--- src/rtl/pipe_pkg.sv ---
// Shared definitions for the elastic pipeline-stage registers of the 5-stage core:
// FSM state encodings and default payload widths per stage boundary.
package pipe_pkg;

    // Stage occupancy: EMPTY (no entry), FULL (main slot), SKID (main + skid slots)
    typedef enum logic [1:0] {
        PIPE_EMPTY = 2'd0,
        PIPE_FULL  = 2'd1,
        PIPE_SKID  = 2'd2
    } pipe_state_e;

    // Generic defaults
    localparam int unsigned PIPE_DEF_DATA_W  = 32;
    localparam int unsigned PIPE_DEF_CTRL_W  = 2;
    localparam int unsigned PIPE_DEF_STALL_W = 16;

    // Per-boundary defaults
    localparam int unsigned IFID_DATA_W  = 64;  // {pc, instr}
    localparam int unsigned IFID_CTRL_W  = 1;
    localparam int unsigned IDEX_DATA_W  = 32;
    localparam int unsigned IDEX_CTRL_W  = 8;
    localparam int unsigned EXMEM_DATA_W = 32;
    localparam int unsigned EXMEM_CTRL_W = 4;
    localparam int unsigned MEMWB_DATA_W = 32;
    localparam int unsigned MEMWB_CTRL_W = 2;

endpackage : pipe_pkg

--- src/rtl/pipe_stage_elastic.sv ---
// Elastic pipeline-stage register with valid/ready handshake, 2-entry skid buffer,
// synchronous flush and bubble insertion. in_ready is a flop, so downstream
// backpressure never forms a combinational path to upstream.
//
// Ports:
//   clk, reset      rising-edge clock; asynchronous active-low reset
//   flush           synchronous kill of all held entries (wins over handshake)
//   in_valid/ready  upstream handshake (in_ready registered)
//   in_data/ctrl    upstream payload / control bits
//   out_valid/ready downstream handshake
//   out_data/ctrl   main-slot payload / control (ctrl is 0 whenever out_valid=0)
//   stall_cnt       saturating backpressure counter (only with PIPE_STALL_CNT_EN)
//
// Configuration: define PIPE_STALL_CNT_EN to add the STALL_W parameter, the
// stall_cnt port and its counter.
module pipe_stage_elastic
    import pipe_pkg::*;
#(
    parameter int unsigned DATA_W  = PIPE_DEF_DATA_W,
    parameter int unsigned CTRL_W  = PIPE_DEF_CTRL_W
`ifdef PIPE_STALL_CNT_EN
    ,
    parameter int unsigned STALL_W = PIPE_DEF_STALL_W
`endif
) (
    input  logic              clk,
    input  logic              reset,
    input  logic              flush,
    input  logic              in_valid,
    output logic              in_ready,
    input  logic [DATA_W-1:0] in_data,
    input  logic [CTRL_W-1:0] in_ctrl,
    output logic              out_valid,
    input  logic              out_ready,
    output logic [DATA_W-1:0] out_data,
    output logic [CTRL_W-1:0] out_ctrl
`ifdef PIPE_STALL_CNT_EN
    ,
    output logic [STALL_W-1:0] stall_cnt
`endif
);

    pipe_state_e       state_q, state_d;
    logic [DATA_W-1:0] main_data_q, main_data_d;
    logic [CTRL_W-1:0] main_ctrl_q, main_ctrl_d;
    logic [DATA_W-1:0] skid_data_q, skid_data_d;
    logic [CTRL_W-1:0] skid_ctrl_q, skid_ctrl_d;
    logic              in_ready_q, in_ready_d;
    logic              out_valid_q, out_valid_d;
    logic              accept;
    logic              issue;

    assign accept = in_valid & in_ready_q;
    assign issue  = out_valid_q & out_ready;

    // Next-state, slot update, flush override and registered handshake outputs
    always_comb begin
        state_d     = state_q;
        main_data_d = main_data_q;
        main_ctrl_d = main_ctrl_q;
        skid_data_d = skid_data_q;
        skid_ctrl_d = skid_ctrl_q;

        unique case (state_q)
            PIPE_EMPTY: begin
                if (accept) begin
                    state_d     = PIPE_FULL;
                    main_data_d = in_data;
                    main_ctrl_d = in_ctrl;
                end
            end
            PIPE_FULL: begin
                if (accept && out_ready) begin
                    main_data_d = in_data;
                    main_ctrl_d = in_ctrl;
                end else if (accept) begin
                    state_d     = PIPE_SKID;
                    skid_data_d = in_data;
                    skid_ctrl_d = in_ctrl;
                end else if (issue) begin
                    // Bubble: ctrl must read 0 while empty
                    state_d     = PIPE_EMPTY;
                    main_ctrl_d = '0;
                end
            end
            PIPE_SKID: begin
                if (issue) begin
                    state_d     = PIPE_FULL;
                    main_data_d = skid_data_q;
                    main_ctrl_d = skid_ctrl_q;
                    skid_ctrl_d = '0;
                end
            end
            default: begin
                state_d     = PIPE_EMPTY;
                main_ctrl_d = '0;
                skid_ctrl_d = '0;
            end
        endcase

        // Flush discards any same-cycle accept/issue; data slots keep their contents
        if (flush) begin
            state_d     = PIPE_EMPTY;
            main_data_d = main_data_q;
            skid_data_d = skid_data_q;
            main_ctrl_d = '0;
            skid_ctrl_d = '0;
        end

        in_ready_d  = (state_d != PIPE_SKID);
        out_valid_d = (state_d != PIPE_EMPTY);
    end

    // State and slot registers
    always_ff @(posedge clk or negedge reset) begin
        if (!reset) begin
            state_q     <= PIPE_EMPTY;
            main_data_q <= '0;
            main_ctrl_q <= '0;
            skid_data_q <= '0;
            skid_ctrl_q <= '0;
            in_ready_q  <= 1'b1;
            out_valid_q <= 1'b0;
        end else begin
            state_q     <= state_d;
            main_data_q <= main_data_d;
            main_ctrl_q <= main_ctrl_d;
            skid_data_q <= skid_data_d;
            skid_ctrl_q <= skid_ctrl_d;
            in_ready_q  <= in_ready_d;
            out_valid_q <= out_valid_d;
        end
    end

    assign in_ready  = in_ready_q;
    assign out_valid = out_valid_q;
    assign out_data  = main_data_q;
    assign out_ctrl  = main_ctrl_q;

`ifdef PIPE_STALL_CNT_EN
    logic [STALL_W-1:0] stall_cnt_q, stall_cnt_d;

    // Saturating count of cycles an entry waits on downstream
    always_comb begin
        stall_cnt_d = stall_cnt_q;
        if (out_valid_q && !out_ready && !flush && (stall_cnt_q != {STALL_W{1'b1}})) begin
            stall_cnt_d = stall_cnt_q + STALL_W'(1);
        end
    end

    always_ff @(posedge clk or negedge reset) begin
        if (!reset) begin
            stall_cnt_q <= '0;
        end else begin
            stall_cnt_q <= stall_cnt_d;
        end
    end

    assign stall_cnt = stall_cnt_q;
`endif

endmodule : pipe_stage_elastic

--- config.mk ---
export PLATFORM = ihp-sg13g2
export DESIGN_NAME = pipe_stage_elastic
export DESIGN_NICKNAME = d
export VERILOG_FILES = /design/src/rtl/pipe_pkg.sv /design/src/rtl/pipe_stage_elastic.sv
export SDC_FILE = /design/constraint.sdc
export NUM_CORES = 1
export LEC_CHECK = 0
export ABC_CLOCK_PERIOD_IN_PS = 1200
export BUFFER_PORTS_ARGS = -buffer_cell sg13g2_buf_2
export CAP_MARGIN = 10
export CORE_MARGIN = 25
export CORE_UTILIZATION = 35
export CTS_BUF_LIST = sg13g2_buf_16
export CTS_CLUSTER_SIZE = 5
export DETAILED_ROUTE_END_ITERATION = 10
export GPL_TIMING_DRIVEN = 0
export SETUP_SLACK_MARGIN = 0.1
export SLEW_MARGIN = 5
export SYNTH_ARGS = -nofsm -noshare
export SYNTH_HDL_FRONTEND = slang
export SYNTH_SLANG_ARGS = --single-unit
--- constraint.sdc ---
create_clock -name clk -period 1.2 [get_ports clk]
set_input_delay 0.06 -clock clk [delete_from_list [all_inputs] [get_ports clk]]
set_output_delay 0.06 -clock clk [all_outputs]
set_load 0.01 [all_outputs]
==> summary.txt, run 1 <==
Logic synthesis
  • Mapped Cells: 228
  • Syn Std Cell Area: 0.006051 mm²
  • Post-Syn Area per Cell: 26.54 µm²
  • Ys Warns: 1
  • Post-Syn Nets: 267
  • #FFs+latches synth: 72
  • Sequential area share after synthesis: 58.29%
  • Unique masters post-synth: 25

Setup path
  • CP dominant cell by count: buf_16
  • CP top delay family: buffers and inverters
  • Worst endpoint required time: 1.29 ns
  • Worst path bufs/invs: 7
  • Critical path endpoint category: flop
  • CP max stage cell: dfrbpq_2
  • Max incr delay on CP: 0.20 ns
  • Largest fanout on the critical path: 8
  • CP Launch Type: flop
  • Crit path DAT: 1.35 ns
  • CP cell instances: buf_16 > buf_16 > nand2b_2 > buf_8 > buf_16 > nor2_2 > o21ai_1 > buf_8 > buf_16 > buf_16 > mux2_1
  • Classification of the worst setup path: flop to flop

Routing
  • Pre-antenna DRT Iters: 4
  • Post-route ant nets: 0
  • Drt drc: 0
  • Drt total wl: 11,730 µm
  • Average routed wire per standard cell: 31.37 µm
  • Initial DRC Count: 57
  • Vias per cell: 5.824
  • Vias: 2,178

CTS
  • Worst-Skew Late Latency: 0.21 ns
  • Root Driver: buf_16
  • Clock transition at path regs: roughly 0.02 ns
  • CTS tree: built
  • CTS max path bufs: 2
  • Clock H-tree levels: 4
  • TritonCTS buffer count: 17
  • Clock tree sinks: 72

STA
  • Slew @ Worst Pin: 0.2399 ns
  • Fin crit period: 1.265 ns
  • Final worst path period share: 105.5%
  • Final hold violation count: 0
  • Relative slew slack: 90.43%
  • RSZ-0062 raised after global routing: yes
  • Setup tns final: -1.703 ns
  • Final worst setup slack: -0.06547 ns
  • Clk_skew: approximately 0.0047 ns
  • Achievable Freq: 0.7902 GHz
  • Pins over their fanout limit: 1
  • Setup violations, final: 32
  • Slew Viols, Final: 0
  • WHS: 0.04869 ns

Floorplan
  • Num rows: 34
  • Die width: ~180 µm
  • Tap cells: 0
  • Die Height: around 180 µm
  • Die area: 0.03294 mm²
  • Initial Utilization: 35.93%
  • IO Count: between 70 and 80
  • Core box area: 0.01684 mm²

Cells and area
  • Design Area, Final: 0.008451 mm²
  • Fillers: about 900
  • Final Non-Filler Cells: around 370
  • Most frequent cells in the layout: 100 x mux2_1, 81 x buf_2, 71 x dfrbpq_1
  • Final core occ: 50.18%
  • Most common cell after layout, fill and taps aside: mux2_1
  • NumNets Final: 407
  • Fraction of layout cells with a size suffix above 1: 35.83%
  • Layout area overhead: 39.67%
  • Antenna cells: 0

Placed design
  • DP Cell Count: 326
  • DP HPWL: around 8800 µm
  • IO Port Bufs: 74
  • Dpl cell area: 0.006897 mm²
  • Placer congestion estimate: ~0.52
  • Setup WS pre-CTS: -0.6867 ns

Status
  • Status: complete, but fails checks
  • Violated checks: max-fanout violations, negative setup slack

Min path
  • Worst min path class: primary input to flop

Pwr
  • Pwr dens: ~950 mW/mm²
  • Pleak: around 600 nW
  • Maximum vdd ir drop: 4270 µV
  • Pwr Total: 8.052 mW

Global route
  • Vias in the first global route: 2,449
  • Largest net degree at the start of global routing: 17
  • Gr usage total: 4.928%
  • Total grt overflow: 0
  • Initial antenna violation count: 0
  • First-pass GRT wire length: 17,650 µm

Flow run
  • Max Cap Viol: 0
==> layout make-up <==
| type | instances | area (µm²) | area share [%] |
|---|---|---|---|
| flip-flops and latches | 72 | 3529 | 41.76 |
| inverters | 4 | 23.59 | 0.2791 |
| repair buffers | 121 | 1550 | 18.33 |
| plain buffers | 14 | 348.4 | 4.122 |
| multi-input cells | 138 | 2186 | 25.87 |
| clock buffers | 17 | 771.1 | 9.124 |
| clock inverters | 8 | 43.55 | 0.5152 |
==> worst paths after layout <==
check                        startpoint              end  slack (ns)  cells past startpoint
setup / recovery             state_q[0]     out_data[15]       -0.07                     11
hold / removal              in_data[11]  skid_data_q[11]        0.05                      2
setup reg to reg             state_q[0]     out_data[15]       -0.07                     11
hold reg to reg            out_data[29]     out_data[29]        0.31                      1
max in group asynchronous         reset     out_data[29]        0.25                      5
min in group asynchronous         reset  skid_data_q[16]        0.31                      3
==> registers in the layout, indices dropped and copies added (netlist names) <==
name,count
out_ctrl,2
state_q,2
out_data,32
skid_ctrl_q,2
in_ready,1
out_valid,1
skid_data_q,32
==> where the power goes <==
part / total, mW / switching (mW) / internal (mW)
clock: 2.89 / 0.833 / 2.06
sequential: 4.17 / 0.178 / 3.99
combinational: 0.986 / 0.342 / 0.644
==> layer usage <==
| layer | GRT usage, % | wire length (µm) |
|---|---|---|
| Metal2 | 11.38 | 6141 |
| Metal3 | 8.604 | 5576 |
| Metal4 | 0 | 13 |
| Metal5 | 0 | 0 |
==> cell families (layout without fill, tap and decap cells) <==
logic type,count (synthesis),count (layout),share of synthesized area [%]
simple gates,24,24,3.718
compound gates,14,14,2.428
buf+inv,18,164,5.577
flops,72,72,58.29
mux,100,100,29.99
==> Yosys cell counts, drive strengths merged <==
master	n	share of area (%)
and3	1	0.21
nor2b	2	0.36
nor3	1	0.15
nor2	4	0.54
or2	1	0.15
o21ai	5	0.75
a21oi	4	0.60
nand2	4	0.48
nand2b	6	0.99
a221oi	2	0.48
a22oi	1	0.18
inv	4	0.36
buf	14	5.2
a21o	2	0.42
and2	2	0.30
mux2	100	30
dfrbpq	72	58
nand4	3	0.54
==> what timing repair did <==
action | CTS | global route
resized for setup | 53 | 10
setup buffers | 15 | 7
hold buffers | 1 | 0
setup endpoints to repair | 70 | 72
endpoints found under the hold margin | 1 | 0
pin swaps | 2 | 3
(Power assumes the default switching activity.)
==> inputs of run 2 (changes only) <==
==> constraint.sdc (replaced) <==
create_clock -name clk -period 1.2 [get_ports clk]
set_input_delay 0.3 -clock clk [delete_from_list [all_inputs] [get_ports clk]]
set_output_delay 0.3 -clock clk [all_outputs]
set_load 0.01 [all_outputs]
==> summary.txt, run 2 (synthesis results as in run 1) <==
CTS
  • Root Driver: buf_16
  • CTS Hold Bufs: 0 (-1)
  • CTS tree: built
  • Clock transition at path regs: 0.02 ns (about the same)
  • TritonCTS buffer count: 17 (unchanged)
  • Clock H-tree levels: 4 (unchanged)
  • Worst-Skew Late Latency: 0.21 ns (about the same)
  • Clock tree sinks: 72 (unchanged)
  • CTS max path bufs: 2 (unchanged)

Setup path
  • Largest fanout on the critical path: 8 (unchanged)
  • Classification of the worst setup path: flop to flop
  • CP Launch Type: flop
  • Crit path DAT: 1.35 ns (about the same)
  • Worst endpoint required time: 1.29 ns (about the same)
  • Worst R2R End: out_data[15]
  • Critical R2R Launch: state_q[0]
  • Cell depth of the worst flop-to-flop path: 11 (unchanged)
  • Critical path endpoint category: flop
  • R2r setup slk: -0.07 ns (about the same)

STA
  • Setup violations, final: 32 (unchanged)
  • Fin crit period: 1.265 ns (-0.0003271 ns)
  • WHS: 0.2692 ns (+0.2205 ns)
  • Final worst path period share: 105.4% (about the same)
  • Final worst setup slack: -0.06515 ns (+0.0003271 ns)
  • Slew @ Worst Pin: 0.2425 ns (+0.002675 ns)
  • Achievable Freq: 0.7904 GHz (about the same)
  • Slew Viols, Final: 0 (unchanged)
  • Final hold violation count: 0 (unchanged)
  • Clk_skew: 0.004701 ns (-0.00000001000 ns)
  • Relative slew slack: 90.33% (-0.11 points)
  • Pins over their fanout limit: 1 (unchanged)
  • RSZ-0062 raised after global routing: yes

Cells and area
  • Most common cell after layout, fill and taps aside: mux2_1
  • Final core occ: 50.12% (-0.065 points)
  • NumNets Final: 406 (-0.25%)
  • Layout area overhead: 39.49%
  • Antenna cells: 0 (unchanged)
  • Fillers: 880 (+0.23%)
  • Fraction of layout cells with a size suffix above 1: 36.73% (+0.90 points)
  • Most frequent cells in the layout: 100 x mux2_1, 84 x buf_2, 71 x dfrbpq_1
  • Design Area, Final: 0.008441 mm² (-0.13%)
  • Final Non-Filler Cells: 373 (-0.27%)

Floorplan
  • Tap cells: 0 (unchanged)
  • Num rows: 34 (unchanged)
  • Die area: 0.03294 mm² (unchanged)
  • Die Height: 181.5 µm (unchanged)
  • Die width: 181.5 µm (unchanged)
  • Core box area: 0.01684 mm² (unchanged)
  • IO Count: 75 (unchanged)
  • Initial Utilization: 35.93% (unchanged)

Min path
  • Hold Path Depth: 2 (unchanged)
  • Worst min path class: primary input to flop
  • Hold EP: state_q[0]
  • HP Start: flush

Routing
  • Initial DRC Count: 63 (+11%)
  • WL Metal3: 5558 µm (-0.32%)
  • Drt drc: 0 (unchanged)
  • Vias per cell: 5.828 (about the same)
  • Vias: 2,174 (-0.18%)
  • Routed wl Metal4: 13 µm (unchanged)
  • Average routed wire per standard cell: 31.51 µm (+0.46%)
  • Post-route ant nets: 0 (unchanged)
  • Pre-antenna DRT Iters: 4 (unchanged)
  • Drt total wl: 11,750 µm (+0.19%)
  • DRT Metal2 WL: 6181 µm (+0.65%)

Global route
  • Gr usage total: 4.928% (unchanged)
  • First-pass GRT wire length: 17,640 µm (about the same)
  • Largest net degree at the start of global routing: 17 (unchanged)
  • Vias in the first global route: 2,449 (unchanged)
  • Total grt overflow: 0 (unchanged)
  • Initial antenna violation count: 0 (unchanged)

Pwr
  • Comb pwr share: 12.2% (about the same)
  • Sw Share: 16.81% (about the same)
  • Maximum vdd ir drop: 4278 µV (+0.19%)
  • Pint: 6.698 mW (about the same)
  • Pwr Total: 8.052 mW (about the same)
  • Pleak: 617.5 nW (about the same)
  • Clock share of power: 35.9% (about the same)
  • P_sw: 1.353 mW (about the same)
  • Pwr dens: 953.9 mW/mm² (+0.12%)
  • Seq pwr share: 51.8% (about the same)

Placed design
  • DP HPWL: 8798 µm (unchanged)
  • Placer congestion estimate: 0.5246 (unchanged)
  • Dpl cell area: 0.006897 mm² (unchanged)
  • IO Port Bufs: 74 (unchanged)
  • DP Cell Count: 326 (unchanged)

Status
  • Violated checks: max-fanout violations, negative setup slack
  • Status: complete, but fails checks

Flow run
  • Max Cap Viol: 0 (unchanged)
==> run 2: how the worst max path moves through the flow <==
stage                   end  startpoint  slack [ns]
6_report       out_data[15]  state_q[0]       -0.07
5_1_grt         out_ctrl[1]  state_q[0]       -0.13
4_1_cts        out_data[15]  state_q[0]       -0.10
3_5_place_dp   out_data[15]  state_q[0]       -0.69
3_3_place_gp   out_data[17]       reset       -0.29
2_1_floorplan  out_data[10]  state_q[0]        0.12
==> run 2: critical path, cell delays in order (launching register included) <==
cell and delay [ns]:
dfrbpq_2 0.20, buf_16 0.08, buf_16 0.06, nand2b_2 0.08, buf_8 0.07, buf_16 0.07, nor2_2 0.03, o21ai_1 0.12
buf_8 0.13, buf_16 0.08, buf_16 0.07, mux2_1 0.16
==> run 2: final cells by class <==
cell class | count | area (µm²) | share of cell area [%]
plain buffers | 14 | 348.4 | 4.127
clock buffers | 17 | 771.1 | 9.136
clock inverters | 8 | 43.55 | 0.5159
inverters | 4 | 23.59 | 0.2794
multi-input cells | 138 | 2186 | 25.90
flip-flops and latches | 72 | 3529 | 41.81
repair buffers | 120 | 1539 | 18.23
==> run 2: stage by stage <==
stage | TNS (ns) | setup WS (ns)
2_1_floorplan | 0 | 0.1249
3_3_place_gp | -21.42 | -0.2925
3_5_place_dp | -29.57 | -0.6867
4_1_cts | -2.280 | -0.1025
5_1_grt | -3.746 | -0.1303
6_report | -1.695 | -0.06515
==> run 2: power by group through the flow <==
stage | clock (mW) | combinational [mW] | sequential, mW
5_1_grt | 3.04 | 1.07 | 4.22
3_3_place_gp | 0 | 0.875 | 4.19
4_1_cts | 2.95 | 0.983 | 4.18
2_1_floorplan | 0 | 0.478 | 4.20
6_report | 2.89 | 0.985 | 4.17
3_5_place_dp | 0 | 0.901 | 4.20
==> run 2: metal layers <==
layer	track usage (%)	share of wire [%]	up-vias
Metal5	0	0	-
Metal1	-	-	1165
Metal3	8.573	47	4
Metal2	11.42	53	1005
Metal4	0	0.11	0
==> run 2: what timing repair did <==
action | 4_1_cts | 5_1_grt
endpoints found under the hold margin | 0 | 0
pin swaps | 2 | 3
setup buffers | 15 | 7
setup endpoints to repair | 78 | 80
gates resized for setup | 55 | 11
